$ cat src/rtl/riscv_pkg.sv
// Shared RV32I definitions for the writeback stage.
//   XLEN / REG_ADDR_WIDTH : datapath and register-index widths
//   F3_*                  : load funct3 encodings
//   wb_state_t            : writeback FSM states
package riscv_pkg;

  localparam int XLEN           = 32;
  localparam int REG_ADDR_WIDTH = 5;

  localparam logic [2:0] F3_LB  = 3'b000;
  localparam logic [2:0] F3_LH  = 3'b001;
  localparam logic [2:0] F3_LW  = 3'b010;
  localparam logic [2:0] F3_LBU = 3'b100;
  localparam logic [2:0] F3_LHU = 3'b101;

  typedef enum logic [0:0] {
    IDLE      = 1'b0,
    WAIT_LOAD = 1'b1
  } wb_state_t;

endpackage

$ cat src/rtl/load_formatter.sv
// Combinational load-data aligner / extender.
//   funct3 : load type (LB/LH/LW/LBU/LHU)
//   lsb    : low two bits of the byte address
//   rdata  : word-aligned memory read data
//   data   : aligned, sign/zero-extended result
//   fault  : misaligned access or illegal funct3
module load_formatter
  import riscv_pkg::*;
(
  input  logic [2:0]      funct3,
  input  logic [1:0]      lsb,
  input  logic [XLEN-1:0] rdata,
  output logic [XLEN-1:0] data,
  output logic            fault
);

  logic [XLEN-1:0] byte_sh;
  logic [XLEN-1:0] half_sh;
  logic [7:0]      byte_v;
  logic [15:0]     half_v;

  // Shift the addressed lane down to bit 0.
  assign byte_sh = rdata >> {lsb, 3'b000};
  assign half_sh = rdata >> {lsb[1], 4'b0000};
  assign byte_v  = byte_sh[7:0];
  assign half_v  = half_sh[15:0];

  always_comb begin
    data  = rdata;
    fault = 1'b0;
    case (funct3)
      F3_LB:  data = {{24{byte_v[7]}}, byte_v};
      F3_LBU: data = {24'b0, byte_v};
      F3_LH:  begin data = {{16{half_v[15]}}, half_v}; fault = lsb[0]; end
      F3_LHU: begin data = {16'b0, half_v};            fault = lsb[0]; end
      F3_LW:  fault = (lsb != 2'b00);
      default: fault = 1'b1;
    endcase
  end

endmodule

$ cat src/rtl/writeback_stage.sv
// RV32I writeback stage: retires one instruction per handshake and drives
// the register-file write port. Loads wait for the memory response.
//   clk_i, reset_i             : clock, synchronous active-high reset
//   valid_i / ready_o          : handshake from the memory stage
//   rd_addr_i, rd_we_i         : destination register and write request
//   result_i                   : ALU / link result for non-loads
//   is_load_i, load_funct3_i,
//   addr_lsb_i                 : load descriptor
//   mem_rvalid_i, mem_rdata_i  : data-memory read response
//   rf_addr_o, rf_write_data_o,
//   rf_write_enable_o          : register-file write port (registered)
//   retire_o, load_fault_o     : one-cycle completion / fault pulses
module writeback_stage
  import riscv_pkg::*;
#(
  parameter int DATA_WIDTH     = 32,
  parameter int REG_ADDR_WIDTH = 5
) (
  input  logic                      clk_i,
  input  logic                      reset_i,
  input  logic                      valid_i,
  output logic                      ready_o,
  input  logic [REG_ADDR_WIDTH-1:0] rd_addr_i,
  input  logic                      rd_we_i,
  input  logic [DATA_WIDTH-1:0]     result_i,
  input  logic                      is_load_i,
  input  logic [2:0]                load_funct3_i,
  input  logic [1:0]                addr_lsb_i,
  input  logic                      mem_rvalid_i,
  input  logic [DATA_WIDTH-1:0]     mem_rdata_i,
  output logic [REG_ADDR_WIDTH-1:0] rf_addr_o,
  output logic [DATA_WIDTH-1:0]     rf_write_data_o,
  output logic                      rf_write_enable_o,
  output logic                      retire_o,
  output logic                      load_fault_o
);

  wb_state_t                 state;
  logic [REG_ADDR_WIDTH-1:0] cap_rd;
  logic                      cap_we;
  logic [2:0]                cap_funct3;
  logic [1:0]                cap_lsb;

  logic                      hs;
  logic [2:0]                fmt_funct3;
  logic [1:0]                fmt_lsb;
  logic [DATA_WIDTH-1:0]     fmt_data;
  logic                      fmt_fault;

  assign ready_o = (state == IDLE) && !reset_i;
  assign hs      = valid_i && ready_o;

  // One formatter serves both jobs: in IDLE it screens the incoming load
  // for faults, in WAIT_LOAD it formats the response with captured fields.
  assign fmt_funct3 = (state == IDLE) ? load_funct3_i : cap_funct3;
  assign fmt_lsb    = (state == IDLE) ? addr_lsb_i    : cap_lsb;

  load_formatter u_fmt (
    .funct3 (fmt_funct3),
    .lsb    (fmt_lsb),
    .rdata  (mem_rdata_i),
    .data   (fmt_data),
    .fault  (fmt_fault)
  );

  always_ff @(posedge clk_i) begin
    if (reset_i) begin
      state             <= IDLE;
      cap_rd            <= '0;
      cap_we            <= 1'b0;
      cap_funct3        <= '0;
      cap_lsb           <= '0;
      rf_addr_o         <= '0;
      rf_write_data_o   <= '0;
      rf_write_enable_o <= 1'b0;
      retire_o          <= 1'b0;
      load_fault_o      <= 1'b0;
    end else begin
      rf_write_enable_o <= 1'b0;
      retire_o          <= 1'b0;
      load_fault_o      <= 1'b0;
      case (state)
        IDLE: begin
          // mem_rvalid_i in IDLE is a stray response and is dropped.
          if (hs) begin
            if (!is_load_i) begin
              rf_addr_o         <= rd_addr_i;
              rf_write_data_o   <= result_i;
              rf_write_enable_o <= rd_we_i && (rd_addr_i != '0);
              retire_o          <= 1'b1;
            end else if (fmt_fault) begin
              load_fault_o <= 1'b1;
              retire_o     <= 1'b1;
            end else begin
              cap_rd     <= rd_addr_i;
              cap_we     <= rd_we_i;
              cap_funct3 <= load_funct3_i;
              cap_lsb    <= addr_lsb_i;
              state      <= WAIT_LOAD;
            end
          end
        end
        WAIT_LOAD: begin
          if (mem_rvalid_i) begin
            rf_addr_o         <= cap_rd;
            rf_write_data_o   <= fmt_data;
            rf_write_enable_o <= cap_we && (cap_rd != '0);
            retire_o          <= 1'b1;
            state             <= IDLE;
          end
        end
        default: state <= IDLE;
      endcase
    end
  end

endmodule

$ cat config.mk
export PLATFORM = asap7
export DESIGN_NAME = writeback_stage
export DESIGN_NICKNAME = d
export VERILOG_FILES = /design/src/rtl/riscv_pkg.sv /design/src/rtl/load_formatter.sv /design/src/rtl/writeback_stage.sv
export SDC_FILE = /design/constraint.sdc
export NUM_CORES = 1
export LEC_CHECK = 0
export ABC_CLOCK_PERIOD_IN_PS = 665
export BUFFER_PORTS_ARGS = -buffer_cell BUFx2_ASAP7_75t_R
export CORE_MARGIN = 1
export CORE_UTILIZATION = 25
export CORNER = BC
export DETAILED_ROUTE_END_ITERATION = 12
export GPL_TIMING_DRIVEN = 1
export PLACE_DENSITY = 0.51
export SETUP_SLACK_MARGIN = 20.0
export SYNTH_ARGS = -nofsm -noshare
export SYNTH_HDL_FRONTEND = slang
export SYNTH_SLANG_ARGS = --single-unit
$ cat constraint.sdc
# times in ps, capacitances in fF
create_clock -name clk_i -period 665 [get_ports clk_i]
set_clock_uncertainty 15 [all_clocks]
set_input_delay 99.75 -clock clk_i [delete_from_list [all_inputs] [get_ports clk_i]]
set_output_delay 99.75 -clock clk_i [all_outputs]
set_load 1 [all_outputs]
==> flow_summary.json, run 1 <==
{
  "status": "finished clean",
  "core_area_um2": 200,
  "dp.cells": 640,
  "path_common_cell": "NAND2x1",
  "setup_viol_count_final": 0,
  "p_clk_share_pct": 25.1,
  "synth.most_common_cell": "INVx1",
  "whs_ps": 30.8,
  "path_cells": "INVx4, NAND2x1, NAND2x1, AO32x1, NAND2x1, OA211x2",
  "power_frac_seq_pct": 47.7,
  "pwr-share-comb_pct": 27.2,
  "grt_pass1_vias": 4256,
  "syn_nets": 528,
  "io_buffers": 120,
  "required_ps": 688,
  "avgSynthCellArea_um2": 0.114,
  "std_cell_rows": 52,
  "use_m3_pct": 12.8,
  "cts-root-buf": "BUFx4",
  "path_class": "reg -> reg",
  "m2_usage_pct": 15.1,
  "htreeDepth": 2,
  "period_minus_slack_ps": 476,
  "slew_headroom_pct": 42.2,
  "power.total_uw": 271,
  "area_growth_pct": 19.5,
  "initial_core_util_pct": 25.6,
  "fin_crit_sh_pct": 71.6,
  "max_stage_delay_ps": 92,
  "grt_max_degree": 63,
  "drt_iter0_drc": 81,
  "slew_violations": 0,
  "hold_viol": 0,
  "clock_sinks": 52,
  "switching_share_pct": 28.4,
  "wirelength_um": 1510,
  "clk_latency_ps": 44,
  "ys_async_sr_fraction_pct": 0,
  "avgViaCountPerCell": 6.89,
  "antenna_left": 0,
  "worst-path-stages": 6,
  "worstMarginPinSlew_ps": 185,
  "vias": 4458,
  "die_y_um": 16.3,
  "drive_gt1_share_pct": 49.4,
  "stdcell_count": 647,
  "hp-class": "reg -> reg",
  "postSynthCellCount": 448,
  "ys_seq_area_share_pct": 29.6,
  "crit_family": "simple AND/OR/NAND/NOR gates",
  "place_hpwl_um": 1170,
  "route.m3.wl_um": 676,
  "worstRegToRegCells": 6,
  "intPower_uw": 194,
  "clk_pin_slew_ps": 20,
  "rsz0062_at_grt": "no",
  "final.setup.tns_ps": 0,
  "cts-buffers-inserted": 5,
  "slowest_stage": "DFFHQNx1",
  "dieWidth_um": 16.3,
  "wl_m4_um": 147,
  "p_sw_uw": 77.1,
  "m2_length_um": 591,
  "synth.top_cell.area_share_pct": 29.6,
  "cts_tree": "done",
  "top_usage_layer": "M2",
  "synth-main-ff-cell": "DFFHQNx1",
  "post-cts-setup-buffer-count": 0,
  "ctsResizeCount": 0,
  "antenna_cells": 0,
  "cp-end-kind": "flop",
  "synth_warnings": 1,
  "gr-total-overflow": 0,
  "drc": 0,
  "wl_per_cell_um": 2.33,
  "synthTopCellsByArea": "DFFHQNx1 30%, OA211x2 10%, OA21x2 8.8%",
  "cp_num_buf_inv": 1,
  "first_pass_iters": 4,
  "synth_cell_types": 29,
  "cap_violations": 0,
  "min_path_cells": 2,
  "yosysTopAreaCell": "DFFHQNx1",
  "fmaxAchievable_ghz": 2.10,
  "critPathLaunchType": "flop",
  "grt_pass1_wl_um": 2260,
  "synthTopCellsByCount": "61 x INVx1, 52 x DFFHQNx1, 44 x AND2x2, 44 x OA211x2, 44 x OA21x2",
  "power_density_nw_per_um2": 4430,
  "die-area_um2": 266,
  "place.gp.congestion": 0.546,
  "ios": 121,
  "use_m4_pct": 2.33,
  "peakVddDrop_mv": 0.966,
  "cp.arrival_ps": 499,
  "syn_area_um2": 51.3,
  "cts_hold_buf": 0,
  "cellLeakagePower_nw": 40.1,
  "synth.ff_latch_count": 52,
  "grt_use_total_pct": 6.73,
  "worstPathMaxFanout": 62,
  "cts_buffer_depth": 2,
  "nets": 623
}
==> registers in the layout, summed over array words and instances (netlist names) <==
signal	count
rf_write_data_o	32
cap_rd	5
rf_addr_o	5
cap_funct3	3
cap_lsb	2
cap_we	1
load_fault_o	1
retire_o	1
rf_write_enable_o	1
state	1
==> layout make-up <==
type | instances | area, um2
Timing Repair Buffer | 121 | 8.84
Clock buffer | 7 | 0.816
Inverter | 62 | 2.76
Fill cell | 1005 | 139
Multi-Input combinational cell | 301 | 30.6
Tap cell | 104 | 3.03
Sequential cell | 52 | 15.2
==> cells in the final DEF, fill, tap and decap left out <==
cell	Yosys	layout
BUFx2	29	121
INVx1	61	61
DFFHQNx1	52	52
AND2x2	44	44
OA21x2	44	44
OA211x2	44	44
AND3x1	35	35
AO21x1	31	31
OR3x1	22	22
AOI21x1	16	16
NAND2x1	14	14
NOR2x1	12	12
AO221x1	9	9
AOI211x1	7	7
AO22x1	7	7
BUFx4	0	5
OR2x2	3	3
OR4x1	3	3
AND4x1	2	2
OA222x2	2	2
OR5x1	1	1
AND5x1	1	1
INVx4	1	1
OA22x2	1	1
AO32x1	1	1
OR4x2	1	1
AOI22x1	1	1
BUFx12	0	1
BUFx3	2	1
==> cells by family (layout without fill, tap and decap cells) <==
kind of cell           after synthesis  in the layout  share of synthesized area, %
AOI/OAI and AO/OA                  163            163                          35.9
and+or+nand+nor                    138            138                          23.9
buffers and inverters               95            190                          10.6
DFF                                 52             52                          29.6
==> path summary, 6_finish.rpt <==
check / startpoint / end / slack [ps]
max: state$_SDFF_PP0_ / cap_rd[3]$_SDFFE_PP0P_ / 189
max reg2reg: state$_SDFF_PP0_ / cap_rd[3]$_SDFFE_PP0P_ / 189
min reg2reg: cap_we$_SDFFE_PP0P_ / rf_write_enable_o$_SDFF_PP0_ / 31
min: cap_we$_SDFFE_PP0P_ / rf_write_enable_o$_SDFF_PP0_ / 31
==> metal layers <==
| metal | up-vias | share of wire, % |
|---|---|---|
| M6 | 0 | 0 |
| M3 | 290 | 45 |
| M7 | - | 0 |
| M5 | 0 | 6.0 |
| M2 | 2327 | 39 |
| M4 | 80 | 9.8 |
| M1 | 1761 | - |
==> worst min-delay path, cell delays in order (launching register included) <==
cell      delay, ps
DFFHQNx1         39
OR3x1            14
AOI21x1           7
==> per-stage QoR <==
step           worst slack, ps  utilization [%]  instance area [um2]
2_1_floorplan              376                -                 51.3
3_5_place_dp               192             30.2                 60.4
6_report                   189             30.6                 61.3
3_3_place_gp               202             30.2                 60.4
5_1_grt                    164             30.6                 61.3
4_1_cts                    195             30.6                 61.3
==> power by group through the flow <==
stage / Clock, mW / Combinational (mW) / Sequential, mW
2_1_floorplan: 0 / 0.0508 / 0.134
3_3_place_gp: 0 / 0.0737 / 0.134
3_5_place_dp: 0 / 0.0739 / 0.134
4_1_cts: 0.0690 / 0.0742 / 0.129
5_1_grt: 0.0723 / 0.0775 / 0.130
6_report: 0.0681 / 0.0736 / 0.129
Power figures use the tool's default switching activity.
==> inputs of run 2 (changes only) <==
Settings changed: ABC_CLOCK_PERIOD_IN_PS 665 to 408, PLACE_DENSITY 0.51 to 0.53.
Clock period 665 ps to 408 ps, I/O delays scaled along.
==> run 2 against run 1 <==
Setup slack got worse by 140 ps. Fmax increased by 34%. Clock power increased by 63%. Sequential power increased by 63%. Largest power group unchanged.
==> flow_summary.json, run 2 (synthesized netlist as in run 1, its figures left out) <==
{
  "period_minus_slack_ps": 356,
  "place_ws_ps": 56.1,
  "post-cts-setup-buffer-count": 0,
  "cellLeakagePower_nw": 40.8,
  "cts_tree": "done",
  "grt_use_total_pct": 6.76,
  "peakVddDrop_mv": 1.51,
  "wl_m4_um": 152,
  "initial_core_util_pct": 25.6,
  "top_regs": "rf_write_data_o: 32 flops, cap_rd: 5 flops, rf_addr_o: 5 flops",
  "core_area_um2": 200,
  "area_growth_pct": 20.5,
  "final.setup.tns_ps": 0,
  "fill_cells": 1027,
  "hold_viol": 0,
  "cts-buffers-inserted": 5,
  "vias": 4524,
  "std_cell_rows": 52,
  "ios": 121,
  "seq_area_um2": 15.2,
  "required_ps": 431,
  "mostFrequentLayoutCells": "121 x BUFx2, 61 x INVx1, 52 x DFFHQNx1",
  "power_density_nw_per_um2": 7160,
  "utilization_pct": 30.9,
  "cts_hold_buf": 0,
  "path_class": "reg -> reg",
  "grt_pass1_wl_um": 2260,
  "setup_ws_ps": 52.3,
  "hp-class": "in -> reg",
  "route.m3.wl_um": 686,
  "intPower_uw": 317,
  "stdcell_count": 653,
  "place.gp.congestion": 0.553,
  "power.total_uw": 442,
  "dp.cells": 646,
  "gr-total-overflow": 0,
  "slew_violations": 0,
  "antenna_cells": 0,
  "wl_per_cell_um": 2.33,
  "p_clk_share_pct": 25.1,
  "fin_crit_sh_pct": 87.2,
  "switching_share_pct": 28.4,
  "cap_violations": 0,
  "top_register": "rf_write_data_o",
  "drt_iter0_drc": 81,
  "wirelength_um": 1520,
  "dieWidth_um": 16.3,
  "drive_gt1_share_pct": 49.9,
  "clk_pin_slew_ps": 22,
  "worstMarginPinSlew_ps": 128,
  "m2_length_um": 591,
  "die-area_um2": 266,
  "antenna_left": 0,
  "die_y_um": 16.3,
  "ctsResizeCount": 0,
  "first_pass_iters": 4,
  "grt_pass1_vias": 4263,
  "drc": 0,
  "clock_sinks": 52,
  "critPathLaunchType": "flop",
  "io_buffers": 120,
  "largest_reg_flops": 32,
  "nets": 629,
  "cts_buffer_depth": 2,
  "setup_viol_count_final": 0,
  "pwr-share-comb_pct": 27.4,
  "layout_commonest_cell": "BUFx2",
  "multi_input_area_um2": 30.6,
  "cp-end-kind": "flop",
  "grt_max_degree": 63,
  "worstPathMaxFanout": 62,
  "avgViaCountPerCell": 6.93,
  "rsz0062_at_grt": "no",
  "htreeDepth": 2,
  "clk_latency_ps": 45,
  "place_hpwl_um": 1160,
  "power_frac_seq_pct": 47.6,
  "fmaxAchievable_ghz": 2.81,
  "p_sw_uw": 126,
  "cp.arrival_ps": 379,
  "cts-root-buf": "BUFx4",
  "status": "finished clean",
  "slew_headroom_pct": 60.0
}
run 2: power groups by stage:
stage	Combinational [mW]	Sequential (mW)	Clock [mW]
2_1_floorplan	0.0828	0.218	0
3_3_place_gp	0.121	0.218	0
3_5_place_dp	0.121	0.218	0
4_1_cts	0.122	0.210	0.113
5_1_grt	0.127	0.211	0.119
6_report	0.121	0.210	0.111
run 2: metrics by stage:
stage	hold WS, ps	instance area (um2)
CTS	18.4	61.8
global placement	30.7	61.0
detailed placement	30.9	61.0
global route	18.0	61.8
finish	19.9	61.8
floorplan	28.5	51.3
run 2: final timing paths:
kind | end | slack [ps] | startpoint | depth (start not counted)
worst max register to register | cap_rd[3]$_SDFFE_PP0P_ | 52 | state$_SDFF_PP0_ | 7
worst min register to register | rf_write_enable_o$_SDFF_PP0_ | 31 | cap_we$_SDFFE_PP0P_ | 2
worst min-delay path | cap_we$_SDFFE_PP0P_ | 20 | rd_we_i | 2
worst max-delay path | cap_rd[3]$_SDFFE_PP0P_ | 52 | state$_SDFF_PP0_ | 7
run 2: layout make-up:
type                            count  share of cell area [%]
Multi-Input combinational cell    301                    49.6
Inverter                           62                    4.46
Sequential cell                    52                    24.5
Timing Repair Buffer              127                    15.2
Clock buffer                        7                    1.32
Tap cell                          104                    4.91
run 2: layer usage:
layer	share of wire, %	vias up	GRT usage (%)
M5	5.9	0	2.68
M1	-	1773	-
M6	0	0	0
M4	10	73	2.52
M2	39	2383	14.8
M7	0	-	0
M3	45	295	13.0
run 2: worst max-delay path, cell delays in order (launching register included):
cell and delay, ps:
DFFHQNx1 48, INVx4 29, NAND2x1 20, BUFx3 28
NAND2x1 47, AO32x1 60, NAND2x1 51, OA211x2 30
==> inputs of run 3 (changes only) <==
Settings changed: CORE_ASPECT_RATIO set to 0.7.
==> run 3 against run 2 <==
Via count increased by 3.8%. Hold slack worse by 0.87 ps. Setup slack gained 48 ps. Flip-flop and latch count unchanged. Combinational power about the same. Design area shrank 0.50%. Non-clock buffer count did not move. Clock power barely moved. Wire length up 3.0%. Sequential power about the same. Critical path depth decreased by 1. Global-route usage rose by 0.29 points.
==> flow_summary.json, run 3 (synthesized netlist as in run 1, its figures left out) <==
{
  "cts_tree": "done",
  "drt_iter0_drc": 88,
  "worstPathMaxFanout": 21,
  "gr-total-overflow": 0,
  "setup_ws_ps": 100,
  "fin_crit_sh_pct": 75.4,
  "slew_violations": 0,
  "cp.arrival_ps": 332,
  "hp-class": "in -> reg",
  "cellLeakagePower_nw": 40.6,
  "grt_max_degree": 41,
  "die_y_um": 14.0,
  "slew_headroom_pct": 64.6,
  "drc": 0,
  "wl_per_cell_um": 2.45,
  "initial_core_util_pct": 25.3,
  "power_density_nw_per_um2": 7150,
  "top_register": "rf_write_data_o",
  "layout_commonest_cell": "BUFx2",
  "place_ws_ps": 100,
  "stdcell_count": 638,
  "cts_hold_buf": 0,
  "vias": 4698,
  "status": "finished clean",
  "cts-buffers-inserted": 5,
  "area_growth_pct": 19.9,
  "clk_pin_slew_ps": 23,
  "clk_latency_ps": 46,
  "whs_ps": 19.0,
  "dp.cells": 630,
  "hold_viol": 0,
  "critPathLaunchType": "flop",
  "peakVddDrop_mv": 1.31,
  "antenna_left": 0,
  "place.gp.congestion": 0.599,
  "path_class": "reg -> reg",
  "io_buffers": 120,
  "wirelength_um": 1560,
  "cts-root-buf": "BUFx4",
  "fmaxAchievable_ghz": 3.25,
  "top_regs": "rf_write_data_o: 32 flops, cap_rd: 5 flops, rf_addr_o: 5 flops",
  "dieWidth_um": 19.1,
  "antenna_cells": 0,
  "final.setup.tns_ps": 0,
  "period_minus_slack_ps": 308,
  "htreeDepth": 2,
  "grt_pass1_wl_um": 2320,
  "cts_buffer_depth": 2,
  "ios": 121,
  "clock_sinks": 52,
  "std_cell_rows": 44,
  "die-area_um2": 267,
  "cp-end-kind": "flop",
  "power.total_uw": 440,
  "grt_pass1_vias": 4393,
  "avgViaCountPerCell": 7.36,
  "largest_reg_flops": 32,
  "cap_violations": 0,
  "rsz0062_at_grt": "no",
  "post-cts-setup-buffer-count": 0,
  "drive_gt1_share_pct": 50.0,
  "mostFrequentLayoutCells": "120 x BUFx2, 61 x INVx1, 52 x DFFHQNx1",
  "ctsResizeCount": 0,
  "worstMarginPinSlew_ps": 113,
  "core_area_um2": 203,
  "required_ps": 432,
  "grt_use_total_pct": 7.05,
  "nets": 629,
  "first_pass_iters": 4,
  "place_hpwl_um": 1210,
  "setup_viol_count_final": 0
}
[run 3: power by group]
part	switching, mW	leakage [nW]	internal (mW)
registers	0.00491	8.52	0.206
clock network	0.0730	0.572	0.0349
logic	0.0597	31.5	0.0615
total	0.138	40.6	0.302
[run 3: final cells by class]
class | instances | area, um2
Fill cell | 983 | 141
Multi-Input combinational cell | 301 | 30.6
Sequential cell | 52 | 15.2
Timing Repair Buffer | 127 | 9.36
Inverter | 62 | 2.76
Tap cell | 88 | 2.57
Clock buffer | 5 | 0.510
Clock inverter | 3 | 0.467
[run 3: final timing paths]
kind,depth (start not counted),from,slack (ps),endpoint
max,6,state$_SDFF_PP0_,100,cap_rd[2]$_SDFFE_PP0P_
min,2,rd_we_i,19,cap_we$_SDFFE_PP0P_
max reg2reg,6,state$_SDFF_PP0_,100,cap_rd[2]$_SDFFE_PP0P_
min reg2reg,2,cap_we$_SDFFE_PP0P_,33,rf_write_enable_o$_SDFF_PP0_
[run 3: critical path: stages, from the launching register on]
cell and delay (ps):
DFFHQNx1 48, BUFx3 31, NAND2x1 56, NAND2x1 15, AO32x1 48, NAND2x1 50
OA211x2 30
[run 3: through the flow]
stage / utilization [%] / area, um2
after floorplan: - / 51.3
after global placement: 29.8 / 60.5
after detailed placement: 29.8 / 60.5
after CTS: 30.3 / 61.5
after global routing: 30.3 / 61.5
final: 30.3 / 61.5
[run 3: metal layers]
| layer | GRT usage, % | up-vias | routed length [um] |
|---|---|---|---|
| M1 | - | 1774 | - |
| M2 | 17.2 | 2480 | 668 |
| M3 | 12.1 | 359 | 646 |
| M4 | 2.88 | 81 | 177 |
| M5 | 2.36 | 2 | 70 |
| M6 | 0.0241 | 2 | 0 |
| M7 | 0.0861 | - | 2 |
